===== src/rtl/serial_alu_pkg.sv =====
// Shared types for the bit-serial ALU: opcode encoding and control FSM states.
package serial_alu_pkg;

  typedef enum logic [1:0] {
    OP_DIV = 2'b00,
    OP_SUB = 2'b01,
    OP_ADD = 2'b10,
    OP_MUL = 2'b11
  } op_e;

  typedef enum logic [1:0] {
    RECV = 2'd0,
    EXEC = 2'd1,
    SEND = 2'd2
  } state_e;

endpackage


===== src/rtl/serial_alu_divider.sv =====
// WIDTH-cycle unsigned restoring divider; the first step runs in the start cycle
// so quotient/remainder are valid combinationally while o_done is high.
import serial_alu_pkg::*;

module serial_alu_divider #(
  parameter int WIDTH = 4
) (
  input  logic             clock,
  input  logic             reset,
  input  logic             i_start,
  input  logic [WIDTH-1:0] i_dividend,
  input  logic [WIDTH-1:0] i_divisor,
  output logic             o_done,
  output logic [WIDTH-1:0] o_quotient,
  output logic [WIDTH-1:0] o_remainder
);

  localparam int CNT_W = $clog2(WIDTH);

  logic [CNT_W-1:0] r_cnt;
  logic             r_active;
  logic [WIDTH-1:0] r_rem;
  logic [WIDTH-1:0] r_quo;

  logic             w_step;
  logic [CNT_W-1:0] w_cnt;
  logic [WIDTH-1:0] w_remIn;
  logic [WIDTH-1:0] w_quoIn;
  logic [WIDTH:0]   w_trial;
  logic [WIDTH-1:0] w_remNext;
  logic [WIDTH-1:0] w_quoNext;

  // The quotient register starts as the dividend; dividend bits leave at the top
  // while quotient bits enter at the bottom.
  always_comb begin
    w_step  = i_start | r_active;
    w_cnt   = i_start ? '0 : r_cnt;
    w_remIn = i_start ? '0 : r_rem;
    w_quoIn = i_start ? i_dividend : r_quo;
    w_trial = {w_remIn, w_quoIn[WIDTH-1]} - {1'b0, i_divisor};
    if (w_trial[WIDTH]) begin
      w_remNext = {w_remIn[WIDTH-2:0], w_quoIn[WIDTH-1]};
      w_quoNext = {w_quoIn[WIDTH-2:0], 1'b0};
    end else begin
      w_remNext = w_trial[WIDTH-1:0];
      w_quoNext = {w_quoIn[WIDTH-2:0], 1'b1};
    end
  end

  assign o_done      = w_step && (w_cnt == CNT_W'(WIDTH - 1));
  assign o_quotient  = w_quoNext;
  assign o_remainder = w_remNext;

  always_ff @(posedge clock or posedge reset) begin
    if (reset) begin
      r_cnt    <= '0;
      r_active <= 1'b0;
      r_rem    <= '0;
      r_quo    <= '0;
    end else if (w_step) begin
      r_rem <= w_remNext;
      r_quo <= w_quoNext;
      if (o_done) begin
        r_active <= 1'b0;
        r_cnt    <= '0;
      end else begin
        r_active <= 1'b1;
        r_cnt    <= w_cnt + CNT_W'(1);
      end
    end
  end

endmodule


===== src/rtl/serial_alu_n.sv =====
// Bit-serial add/sub/mul/div ALU with a 2*WIDTH-bit serial result frame.
// Define SERIAL_ALU_PARITY_EN to append an even-parity bit after the result LSB.
import serial_alu_pkg::*;

module serial_alu_n #(
  parameter int WIDTH = 4
) (
  input  logic clock,
  input  logic reset,
  input  logic data_in,
  input  logic data_valid,
  output logic data_out,
  output logic out_valid,
  output logic busy,
  output logic div_zero
);

  localparam int FRAME = 2 + 2 * WIDTH;
  localparam int RES_W = 2 * WIDTH;
`ifdef SERIAL_ALU_PARITY_EN
  localparam int OUT_LEN = RES_W + 1;
`else
  localparam int OUT_LEN = RES_W;
`endif
  localparam int BIT_CNT_W  = $clog2(FRAME);
  localparam int SEND_CNT_W = $clog2(OUT_LEN);
  localparam int EXEC_CNT_W = $clog2(WIDTH);

  state_e                r_state;
  state_e                w_nextState;
  logic [FRAME-1:0]      r_frame;
  logic [BIT_CNT_W-1:0]  r_bitCnt;
  logic [EXEC_CNT_W-1:0] r_execCnt;
  logic [SEND_CNT_W-1:0] r_sendCnt;
  logic [RES_W-1:0]      r_mulAcc;
  logic [OUT_LEN-1:0]    r_shift;
  logic                  r_dataOut;
  logic                  r_outValid;
  logic                  r_divZero;

  op_e              w_op;
  logic [WIDTH-1:0] w_a;
  logic [WIDTH-1:0] w_b;
  logic             w_bZero;
  logic [WIDTH:0]   w_sum;
  logic [WIDTH:0]   w_diff;
  logic [RES_W-1:0] w_mulNext;
  logic [RES_W-1:0] w_result;
  logic [OUT_LEN-1:0] w_frameOut;
  logic             w_execDone;
  logic             w_frameEnd;
  logic             w_sendLast;
  logic             w_divStart;
  logic             w_divDone;
  logic [WIDTH-1:0] w_quo;
  logic [WIDTH-1:0] w_rem;

  assign w_op    = op_e'(r_frame[FRAME-1 -: 2]);
  assign w_a     = r_frame[2*WIDTH-1 -: WIDTH];
  assign w_b     = r_frame[WIDTH-1:0];
  assign w_bZero = (w_b == '0);
  assign w_sum   = {1'b0, w_a} + {1'b0, w_b};
  assign w_diff  = {1'b0, w_a} - {1'b0, w_b};

  // One shift-add step per EXEC cycle; the final step feeds the result directly.
  assign w_mulNext = r_mulAcc + (w_b[r_execCnt] ? (RES_W'(w_a) << r_execCnt) : '0);

  assign w_divStart = (r_state == EXEC) && (w_op == OP_DIV) && !w_bZero && (r_execCnt == '0);

  serial_alu_divider #(.WIDTH(WIDTH)) u_divider (
    .clock       (clock),
    .reset       (reset),
    .i_start     (w_divStart),
    .i_dividend  (w_a),
    .i_divisor   (w_b),
    .o_done      (w_divDone),
    .o_quotient  (w_quo),
    .o_remainder (w_rem)
  );

  always_comb begin
    w_result   = '1;
    w_execDone = 1'b1;
    case (w_op)
      OP_ADD: w_result = {{(WIDTH-1){1'b0}}, w_sum};
      OP_SUB: w_result = {{(WIDTH-1){w_diff[WIDTH]}}, w_diff};
      OP_MUL: begin
        w_result   = w_mulNext;
        w_execDone = (r_execCnt == EXEC_CNT_W'(WIDTH - 1));
      end
      OP_DIV: begin
        if (!w_bZero) begin
          w_result   = {w_quo, w_rem};
          w_execDone = w_divDone;
        end
      end
      default: ;
    endcase
  end

`ifdef SERIAL_ALU_PARITY_EN
  assign w_frameOut = {w_result, ^w_result};
`else
  assign w_frameOut = w_result;
`endif

  assign w_frameEnd = (r_bitCnt == BIT_CNT_W'(FRAME - 1));
  assign w_sendLast = (r_sendCnt == SEND_CNT_W'(OUT_LEN - 1));

  always_ff @(posedge clock or posedge reset) begin
    if (reset) r_state <= RECV;
    else       r_state <= w_nextState;
  end

  // SEND ends on the edge that loads the last output bit, so the next frame can
  // start arriving while that bit is still on data_out.
  always_comb begin
    w_nextState = r_state;
    case (r_state)
      RECV: if (data_valid && w_frameEnd) w_nextState = EXEC;
      EXEC: if (w_execDone) w_nextState = SEND;
      SEND: if (w_sendLast) w_nextState = RECV;
      default: w_nextState = RECV;
    endcase
  end

  always_ff @(posedge clock or posedge reset) begin
    if (reset) begin
      r_frame    <= '0;
      r_bitCnt   <= '0;
      r_execCnt  <= '0;
      r_sendCnt  <= '0;
      r_mulAcc   <= '0;
      r_shift    <= '0;
      r_dataOut  <= 1'b0;
      r_outValid <= 1'b0;
      r_divZero  <= 1'b0;
    end else begin
      case (r_state)
        RECV: begin
          r_outValid <= 1'b0;
          r_dataOut  <= 1'b0;
          r_execCnt  <= '0;
          r_mulAcc   <= '0;
          if (data_valid) begin
            r_frame <= {r_frame[FRAME-2:0], data_in};
            if (r_bitCnt == '0) r_divZero <= 1'b0;
            r_bitCnt <= w_frameEnd ? '0 : r_bitCnt + BIT_CNT_W'(1);
          end
        end
        EXEC: begin
          if (w_execDone) begin
            r_shift    <= w_frameOut;
            r_dataOut  <= w_frameOut[OUT_LEN-1];
            r_outValid <= 1'b1;
            r_sendCnt  <= SEND_CNT_W'(1);
            r_execCnt  <= '0;
            if ((w_op == OP_DIV) && w_bZero) r_divZero <= 1'b1;
          end else begin
            r_execCnt <= r_execCnt + EXEC_CNT_W'(1);
            r_mulAcc  <= w_mulNext;
          end
        end
        SEND: begin
          r_shift   <= r_shift << 1;
          r_dataOut <= r_shift[OUT_LEN-2];
          r_sendCnt <= w_sendLast ? '0 : r_sendCnt + SEND_CNT_W'(1);
        end
        default: ;
      endcase
    end
  end

  assign data_out  = r_dataOut;
  assign out_valid = r_outValid;
  assign busy      = (r_state != RECV);
  assign div_zero  = r_divZero;

endmodule


===== config.mk =====
export PLATFORM = asap7
export DESIGN_NAME = serial_alu_n
export DESIGN_NICKNAME = d
export VERILOG_FILES = /design/src/rtl/serial_alu_pkg.sv /design/src/rtl/serial_alu_divider.sv /design/src/rtl/serial_alu_n.sv
export SDC_FILE = /design/constraint.sdc
export NUM_CORES = 1
export LEC_CHECK = 0
export ABC_AREA = 1
export BUFFER_PORTS_ARGS = -buffer_cell BUFx2_ASAP7_75t_R
export CAP_MARGIN = 25
export CORE_MARGIN = 1
export CORE_UTILIZATION = 60
export CORNER = TC
export CTS_BUF_LIST = BUFx4_ASAP7_75t_R BUFx8_ASAP7_75t_R
export DETAILED_ROUTE_END_ITERATION = 6
export PLACE_DENSITY = 0.81
export SLEW_MARGIN = 30
export SYNTH_ARGS = -nofsm -noshare
export SYNTH_HDL_FRONTEND = slang
export SYNTH_SLANG_ARGS = --single-unit

===== constraint.sdc =====
# times in ps, capacitances in fF
create_clock -name clock -period 560 [get_ports clock]
set_input_delay 84 -clock clock [delete_from_list [all_inputs] [get_ports clock]]
set_output_delay 84 -clock clock [all_outputs]
set_load 1 [all_outputs]

==> After elaboration in Yosys (flattened, before gate mapping) <==
Cells that the tools add are included.
{ "op_classes": {"n_addsub": 8, "order_cmp": 1, "n_eq_ne": 16, "shift": 1, "muxes": 37, "bitwise_logic": 1, "reduce_logical": 23} }
{ "op_table": {"columns": ["op", "count"], "rows": [
  ["$pmux W8 S4", 1],
  ["$mux W8", 3],
  ["$mux W4", 4],
  ["$pmux W8 S2", 1],
  ["$pmux W7 S2", 1],
  ["$mux W2", 6],
  ["$ne A2 B2 Y1 const B", 6],
  ["$eq A2 B2 Y1 const B", 5],
  ["$mux W1", 10],
  ["$reduce_and A2 Y1", 5],
  ["$add A8 B8 Y8", 1],
  ["$logic_not A4 Y1", 2],
  ["$shl A4 B2 Y8", 1],
  ["$mux W7", 1],
  ["$logic_and A1 B1 Y1", 6],
  ["$logic_not A2 Y1", 3],
  ["$mux W3", 2],
  ["$pmux W1 S2", 3],
  ["$pmux W2 S3", 1],
  ["$pmux W3 S2", 1],
  ["$reduce_bool A2 Y1", 3],
  ["$add A4 B4 Y5", 1],
  ["$reduce_and A5 Y1", 1],
  ["$sub A4 B4 Y5", 1],
  ["16 further kinds", 18]
]} }
{ "totals": {"regBits": 50, "input_bits": 4, "wordCells": 101} }

==> Longest topological paths before layout <==
Gate-level depths: netlist (run 1).
{ "depth": {"word_depth": 11, "depth_mapped": 19, "mapped_depth_nobuf": 17} }

==> Modules after synthesis <==
A second synthesis (run 1) with hierarchy kept.
{ "unflattened": {"hier_cells": 450, "area_unflattened_um2": 57.445} }
{ "modules_own_cells": {"columns": ["mod", "n_inst", "cells_per_inst", "area_each_um2", "seq_area_each_um2"], "rows": [
  ["serial_alu_n", 1, 343, 44.265, 14.784],
  ["serial_alu_divider", 1, 107, 13.180, 4.170]
]} }

==> Worst setup path after synthesis (run 1) <==
OpenSTA, ideal clock, no wires.
{ "synth_path": {"kind": "register to register", "startpoint": "register r_frame[1]", "endpoint": "register r_shift[0]", "arrival_time_ps": 503.8, "t_required_ps": 536.8, "path_slack_ps": 33.0, "path_stages_with_launch": 18, "path_buffers": 1, "synth_period_minus_slack_ps": 527.0, "cell_sequence": "DFFASRHQNx1 -> INVx2 -> OR4x1 -> NAND2x2 -> NOR2x2 -> BUFx2 -> NOR2x1 -> AO21x1 -> AND2x2 -> FAx1 -> NAND2x1 -> OAI21x1 -> NAND2x1 -> AND3x2 -> NOR2x2 -> OAI21x1 -> AOI21x1 -> OAI21x1"} }
{ "synth_via": {"elab_chain_len": 11, "word_cells_on_any_way": 24, "classes_between": "add/sub (2); eq/ne (2); mux (13); bitwise (1); reduce/logical (6)"} }
{ "synth_rtl": {"columns": ["item", "line", "source"], "rows": [
  ["start: declaration", "serial_alu_n.sv:31", "logic [FRAME-1:0] r_frame;"],
  ["start signal: assignment", "serial_alu_n.sv:146", "r_frame <= {r_frame[FRAME-2:0], data_in};"],
  ["$logic_not A4 Y1", "serial_alu_n.sv:61", "assign w_bZero = (w_b == '0);"],
  ["$logic_not A1 Y1", null, null],
  ["$logic_and A1 B1 Y1 (2 in a row)", "serial_alu_n.sv:68", "assign w_divStart = (r_state == EXEC) && (w_op == OP_DIV) && !w_bZero && (r_execCnt == '0);"],
  ["$mux W4, or another cell as far along", "serial_alu_divider.sv:39", "w_quoIn = i_start ? i_dividend : r_quo;"],
  ["$sub A5 B4 Y5 or $eq A2 B2 Y1 (tied branches)", "serial_alu_divider.sv:40, serial_alu_divider.sv:50", null],
  ["$mux W4 or $logic_and A1 B1 Y1 (tied branches)", "serial_alu_divider.sv:41, serial_alu_divider.sv:50", null],
  ["$mux W8 or $mux W1 (tied branches)", "serial_alu_n.sv:92", "if (!w_bZero) begin"],
  ["$pmux W8 S4 or $pmux W1 S2 (tied branches)", "serial_alu_n.sv:84", "case (w_op)"],
  ["$mux W7 or $ne A2 B2 Y1 (tied branches)", null, null],
  ["$pmux W7 S2 or $reduce_and A2 Y1 (tied branches)", null, null],
  ["end signal: assignment", "serial_alu_n.sv:153", "r_shift <= w_frameOut;"],
  ["end signal: assignment", "serial_alu_n.sv:165", "r_shift <= r_shift << 1;"],
  ["end: declaration", "serial_alu_n.sv:36", "logic [OUT_LEN-1:0] r_shift;"]
]} }
Several ways; a longest one is shown, not always the timed one. The select of a mux whose other input is x is not followed.
A chain may end at the register's enable or synchronous reset.

==> Worst setup path in the final report (run 1) <==
{ "layout_path": {"startpoint": "register r_frame[3]", "endpoint": "register r_shift[0]"} }
The elaborated chain is that of the path after synthesis.

==> impl_metrics.tcl, run 1 <==
set metrics [dict create \
    r2r-start "r_frame[3]" \
    synth_cell_types 38 \
    clk_path_buf_depth 2 \
    leakage_uw 0.0411 \
    period_minus_slack_ps 509 \
    synth_cells 428 \
    cp.required_ps 604 \
    worstSetupPathType "reg2reg" \
    grt_pass1_wl_mm 1.66 \
    crit_start "r_frame[3]" \
    clk_pin_slew_ps 29 \
    dieWidth_um 11.6 \
    final_nets 500 \
    area_growth_pct 9.92 \
    final_util 0.671 \
    hpwl_um 783 \
    finalWirelength_um 987 \
    rows 35 \
    irDropWorstVdd_mv 3.46 \
    slew_viol_final 0 \
    gp_congestion 0.551 \
    reg2reg_to "r_shift[0]" \
    wl_m4_um 101 \
    diodes 0 \
    fin_area_um2 60.2 \
    worst_pin_slew_ps 206 \
    cp.arrival_ps 554 \
    cts_buffers 5 \
    core_um2 89.8 \
    io_pins 8 \
    hold_class "in2async" \
    rsz0062_at_grt "false" \
    grt_usage 0.0936 \
    cts_sinks 50 \
    grt_pass1_vias 3451 \
    start_kind "flop" \
    syn_area_um2 54.8 \
    holdBufCountCts 0 \
    reg2regPathDepth 16 \
    cts_tree "built" \
    syn_area_per_cell_um2 0.128 \
    drt_iter0_drc 139 \
    htree_levels 2 \
    dr_wl_m3_um 511 \
    maxSlewHeadroom 0.356 \
    dpl_cell_area_um2 59.0 \
    hold_violations 0 \
    fmax_mhz 1960 \
    ys_seq_area_frac 0.346 \
    antenna_left 0 \
    async_reset_ff_frac 1.00 \
    drive_gt1_frac 0.168 \
    drc 0 \
    port_buffers 7 \
    wl_per_cell_um 1.77 \
    yosys_warnings 1 \
    setup_viol 0 \
    root_buffer "BUFx4" \
    die_area_um2 134 \
    start_util 0.610 \
    ctsResizeCount 0 \
    postCtsSetupBuffers 0 \
    cp-end-kind "flop" \
    firstDrtPassIters 2 \
    outcome "finished, final reports clean" \
    regToRegSetupSlack_ps 51 \
    fin_skew_ps 4.07 \
    fin_setup_tns_ps 0 \
    vias_per_cell 6.74 \
    dieHeight_um 11.6 \
    grt_overflow 0 \
    ys_ff_latch 50 \
    drv_cap 0 \
    clock_latency_ps 59 \
    fin_crit_sh 0.909 \
    wl_m2_um 363 \
    vias 3770 \
    path_max_fanout 5 \
    powerDensity_mw_per_mm2 12700 \
    grt_max_degree 51 \
    synth_ff_type "DFFASRHQNx1" \
]
==> critical path, cell delays in order, from the launching register on <==
cell	delay [ps]
DFFASRHQNx1	84
INVx2	22
OR4x1	51
NAND2x2	23
NOR2x2	21
NOR2x1	14
AO21x1	26
AND2x2	28
FAx1	37
NAND2x1	27
OAI21x1	16
NAND2x1	26
AND3x2	46
NOR2x2	20
OAI21x1	22
AOI21x1	13
OAI21x1	15
==> cells in the mapped netlist (3+ instances only) <==
cell | n | share of area
DFFASRHQNx1 | 50 | 0.35
XNOR2x2 | 4 | 0.012
OAI21x1 | 34 | 0.072
INVx1 | 65 | 0.052
OA21x2 | 14 | 0.026
AOI21x1 | 29 | 0.062
AND3x1 | 8 | 0.013
INVx2 | 6 | 0.0064
NOR3x1 | 4 | 0.012
BUFx6f | 3 | 0.0080
NAND2x1 | 51 | 0.081
AO21x1 | 37 | 0.059
AO22x1 | 8 | 0.019
XOR2x2 | 11 | 0.032
AND2x2 | 8 | 0.013
OR3x1 | 6 | 0.0096
BUFx2 | 8 | 0.011
FAx1 | 8 | 0.030
NOR2x1 | 47 | 0.075
NAND2x2 | 3 | 0.0080
==> flip-flops by register name (all words and copies together), names as in the netlist <==
signal	cells
u_divider.r_rem	4
out_valid	1
r_frame	10
u_divider.r_cnt	2
div_zero	1
r_state	2
u_divider.r_active	1
r_shift	7
r_mulAcc	8
r_bitCnt	4
u_divider.r_quo	4
r_execCnt	2
data_out	1
r_sendCnt	3
==> logic make-up after synthesis <==
family / after synthesis / share of synthesized area
buf+inv: 87 / 0.0844
other cells: 1 / 0.000798
fa+ha+maj: 9 / 0.0322
xor+xnor: 15 / 0.0439
flops: 50 / 0.346
simple gates: 137 / 0.237
compound gates: 129 / 0.256
==> through the flow <==
step / setup slack (ps) / power [uW] / hold WS (ps) / std cells
6_report: 50.8 / 765 / 34.6 / 559
2_1_floorplan: 33.0 / 654 / 54.8 / 477
4_1_cts: 53.2 / 764 / 40.4 / 557
3_5_place_dp: 54.0 / 709 / 57.3 / 549
5_1_grt: 30.0 / 796 / 34.7 / 559
3_3_place_gp: 70.2 / 701 / 56.6 / 549
==> cell usage in the layout, fill, tap and decap left out, drive strengths merged <==
cell type  count
AND2           9
AND3          10
AND5           1
AO21          37
AO22           8
AO221          2
AO32           1
AOI21         29
AOI22          2
BUF           22
DFFASRHQN     50
FA             8
INV           77
MAJ            1
NAND2         54
NAND3          2
NOR2          49
NOR3           4
OA21          14
OA211          1
OAI21         34
OAI22          1
OR3            6
OR4            1
OR5            1
TIEHI         50
XNOR2          4
XOR2          11
==> power by group <==
| part | total [uW] | internal [uW] | switching, uW |
|---|---|---|---|
| combinational | 519 | 207 | 311 |
| clock | 55.4 | 19.0 | 36.5 |
| sequential | 191 | 149 | 42.1 |
| total | 765 | 375 | 390 |
==> layer usage <==
layer	share of wire	vias up	global-route usage
M1	-	1428	-
M2	0.37	2111	0.229
M3	0.52	218	0.196
M4	0.10	13	0.0161
M5	0.010	0	0.0145
M6	0	0	0
M7	0	-	0
==> worst max path at each step <==
stage / to / cells past startpoint
6_report: r_shift[0] / 16
5_1_grt: r_shift[0] / 16
4_1_cts: r_shift[0] / 16
3_5_place_dp: r_shift[0] / 16
3_3_place_gp: r_shift[0] / 16
2_1_floorplan: r_shift[0] / 17
==> area by class of cell <==
| cell class | count | area (um^2) |
|---|---|---|
| Sequential cell | 50 | 19.0 |
| Fill cell | 500 | 29.6 |
| Multi-Input combinational cell | 290 | 31.2 |
| Clock inverter | 3 | 0.248 |
| Tie cell | 50 | 2.19 |
| Clock buffer | 5 | 0.510 |
| Tap cell | 70 | 2.04 |
| Inverter | 74 | 3.44 |
| Timing Repair Buffer | 17 | 1.68 |
(Power assumes the default switching activity.)
==> inputs of run 2 (changes only) <==
ABC_AREA = not set   (was 1)
clock period = 590 ps   (was 560 ps; I/O delays follow)
==> impl_metrics.tcl, run 2 <==
set metrics [dict create \
    fin_skew_ps 4.95 \
    cts_buffers 5 \
    cpMostUsedCell "MAJx2" \
    dieWidth_um 11.3 \
    maxSlewHeadroom 0.574 \
    io_pins 8 \
    gp_congestion 0.607 \
    syn_area_per_cell_um2 0.140 \
    synth_largest_area_cell "DFFASRHQNx1" \
    hold_class "in2async" \
    dpl_cell_area_um2 56.2 \
    finalWirelength_um 960 \
    grt_usage 0.0982 \
    ctsResizeCount 0 \
    cp.arrival_ps 568 \
    async_reset_ff_frac 1.00 \
    grt_pass1_wl_mm 1.61 \
    ys_seq_area_frac 0.362 \
    final_cell_mix "DFFASRHQNx1, TIEHIx1, INVx1, NAND2x1, AO21x1" \
    largest_reg_flops 10 \
    start_kind "flop" \
    max_flop_register "r_frame" \
    irDropWorstVdd_mv 3.69 \
    syn_area_um2 52.3 \
    synth_ff_type "DFFASRHQNx1" \
    core_um2 85.3 \
    synth-compound-area-share 0.260 \
    dieHeight_um 11.3 \
    worst_pin_slew_ps 136 \
    reg2regPathDepth 12 \
    htree_levels 2 \
    final_nets 441 \
    dr_wl_m3_um 489 \
    rows 34 \
    cts_sinks 50 \
    synth_cells 373 \
    cp-end-kind "flop" \
    outcome "finished, final reports clean" \
    area_growth_pct 9.94 \
    drive_gt1_frac 0.298 \
    top_regs "r_frame: 10 flops, r_mulAcc: 8 flops, r_shift: 7 flops" \
    diodes 0 \
    firstDrtPassIters 4 \
    leakage_uw 0.0410 \
    hold_violations 0 \
    r2r-start "r_frame[2]" \
    yosys_warnings 1 \
    vias 3536 \
    slew_viol_final 0 \
    synth_cell_types 43 \
    crit_start "r_frame[2]" \
    hpwl_um 753 \
    wl_m4_um 115 \
    ys_ff_latch 50 \
    powerDensity_mw_per_mm2 12700 \
    synth_top_area_frac 0.362 \
    start_util 0.614 \
    synth-xor-area-share 0.0649 \
    drv_cap 0 \
    synth_comb_area_leader "compound AO/OA/AOI/OAI gates" \
    synth_area_leaders "DFFASRHQNx1, AO21x1, NAND2x1" \
    period_minus_slack_ps 524 \
    path_max_fanout 10 \
    rsz0062_at_grt "false" \
    worstSetupPathType "reg2reg" \
    yosysMostFrequentCell "DFFASRHQNx1" \
    synthSimpleGateAreaFrac 0.203 \
    path_cells "AND4x2 > OR5x1 > NAND2x1 > OA21x2 > NOR2x1 > FAx1 > MAJx2 > MAJx2 > XNOR2x2 > NAND2x2 > XNOR2x1 > AO222x2" \
    die_area_um2 129 \
    worst_path_max_delay_cell "DFFASRHQNx1" \
    fin_setup_tns_ps 0 \
    synthAdderAreaFrac 0.0487 \
    vias_per_cell 7.10 \
    clk_path_buf_depth 2 \
    drc 0 \
    clock_latency_ps 61 \
    setup_viol 0 \
    wl_per_cell_um 1.93 \
    fmax_mhz 1910 \
    holdBufCountCts 0 \
    cpPeakStageDelay_ps 88 \
    grt_max_degree 51 \
    root_buffer "BUFx4" \
    postCtsSetupBuffers 0 \
    cp.required_ps 634 \
    port_buffers 7 \
    grt_overflow 0 \
    fin_area_um2 57.5 \
    fin_crit_sh 0.889 \
    wl_m2_um 335 \
    cts_tree "built" \
    synth_common_cells "DFFASRHQNx1, INVx1, AO21x1, NAND2x1, OA21x2" \
    clk_pin_slew_ps 32 \
    grt_pass1_vias 3357 \
    antenna_left 0 \
    drt_iter0_drc 66 \
]
==> run 2: layout make-up <==
class                   instances  area, um^2
inverters                      38        1.69
tie cells                      50        2.19
well taps                      68        1.98
fillers                       482        27.7
clock buffers                   5       0.510
clock inverters                 3       0.306
multi-input cells             267        30.2
flip-flops and latches         50        19.0
repair buffers                 17        1.71
==> run 2: power breakdown <==
group          internal [uW]  leakage [uW]  switching, uW  total, uW
Sequential               151       0.00857           52.5        204
Combinational            233        0.0315            240        473
Clock                   18.7      0.000981           36.3       55.0
Total                    403        0.0410            329        732
==> run 2: layer usage <==
metal | share of wire | global-route usage | vias to the layer above
M7 | 0 | 0 | -
M6 | 0 | 0 | 0
M5 | 0.021 | 0.0240 | 0
M4 | 0.12 | 0.0225 | 17
M3 | 0.51 | 0.198 | 233
M2 | 0.35 | 0.236 | 1956
M1 | - | - | 1330
==> run 2: final timing paths <==
check | endpoint | slack (ps)
max | r_shift[3] | 66
min | r_sendCnt[0] | 34
max reg2reg | r_shift[3] | 66
min reg2reg | r_shift[5] | 56
max in group asynchronous | r_shift[0] | 484
min in group clock | r_shift[5] | 56
==> run 2: logic make-up after synthesis <==
logic type	Yosys count
compound gates	116
xor+xnor	21
fa+ha+maj	15
buf+inv	55
flops	50
other cells	1
simple gates	115
==> run 2: critical path: cells and delay by family, from the launching register on <==
family | cells | cell delay [ps]
adder cells (fa/ha/maj) | 3 | 110
AND/OR/NAND/NOR | 5 | 175
AO/OA/AOI/OAI | 2 | 55
flip-flops | 1 | 88
XOR/XNOR | 2 | 76
==> run 2: per-stage QoR <==
stage	total power, uW	instances	hold WS (ps)	setup WS [ps]	utilization
6_report	732	498	34.2	65.7	0.675
5_1_grt	760	498	35.8	49.4	0.675
4_1_cts	731	496	55.7	65.4	0.669
3_5_place_dp	678	488	57.3	68.8	0.660
3_3_place_gp	670	488	56.8	79.3	0.660
2_1_floorplan	629	422	54.6	76.6	-
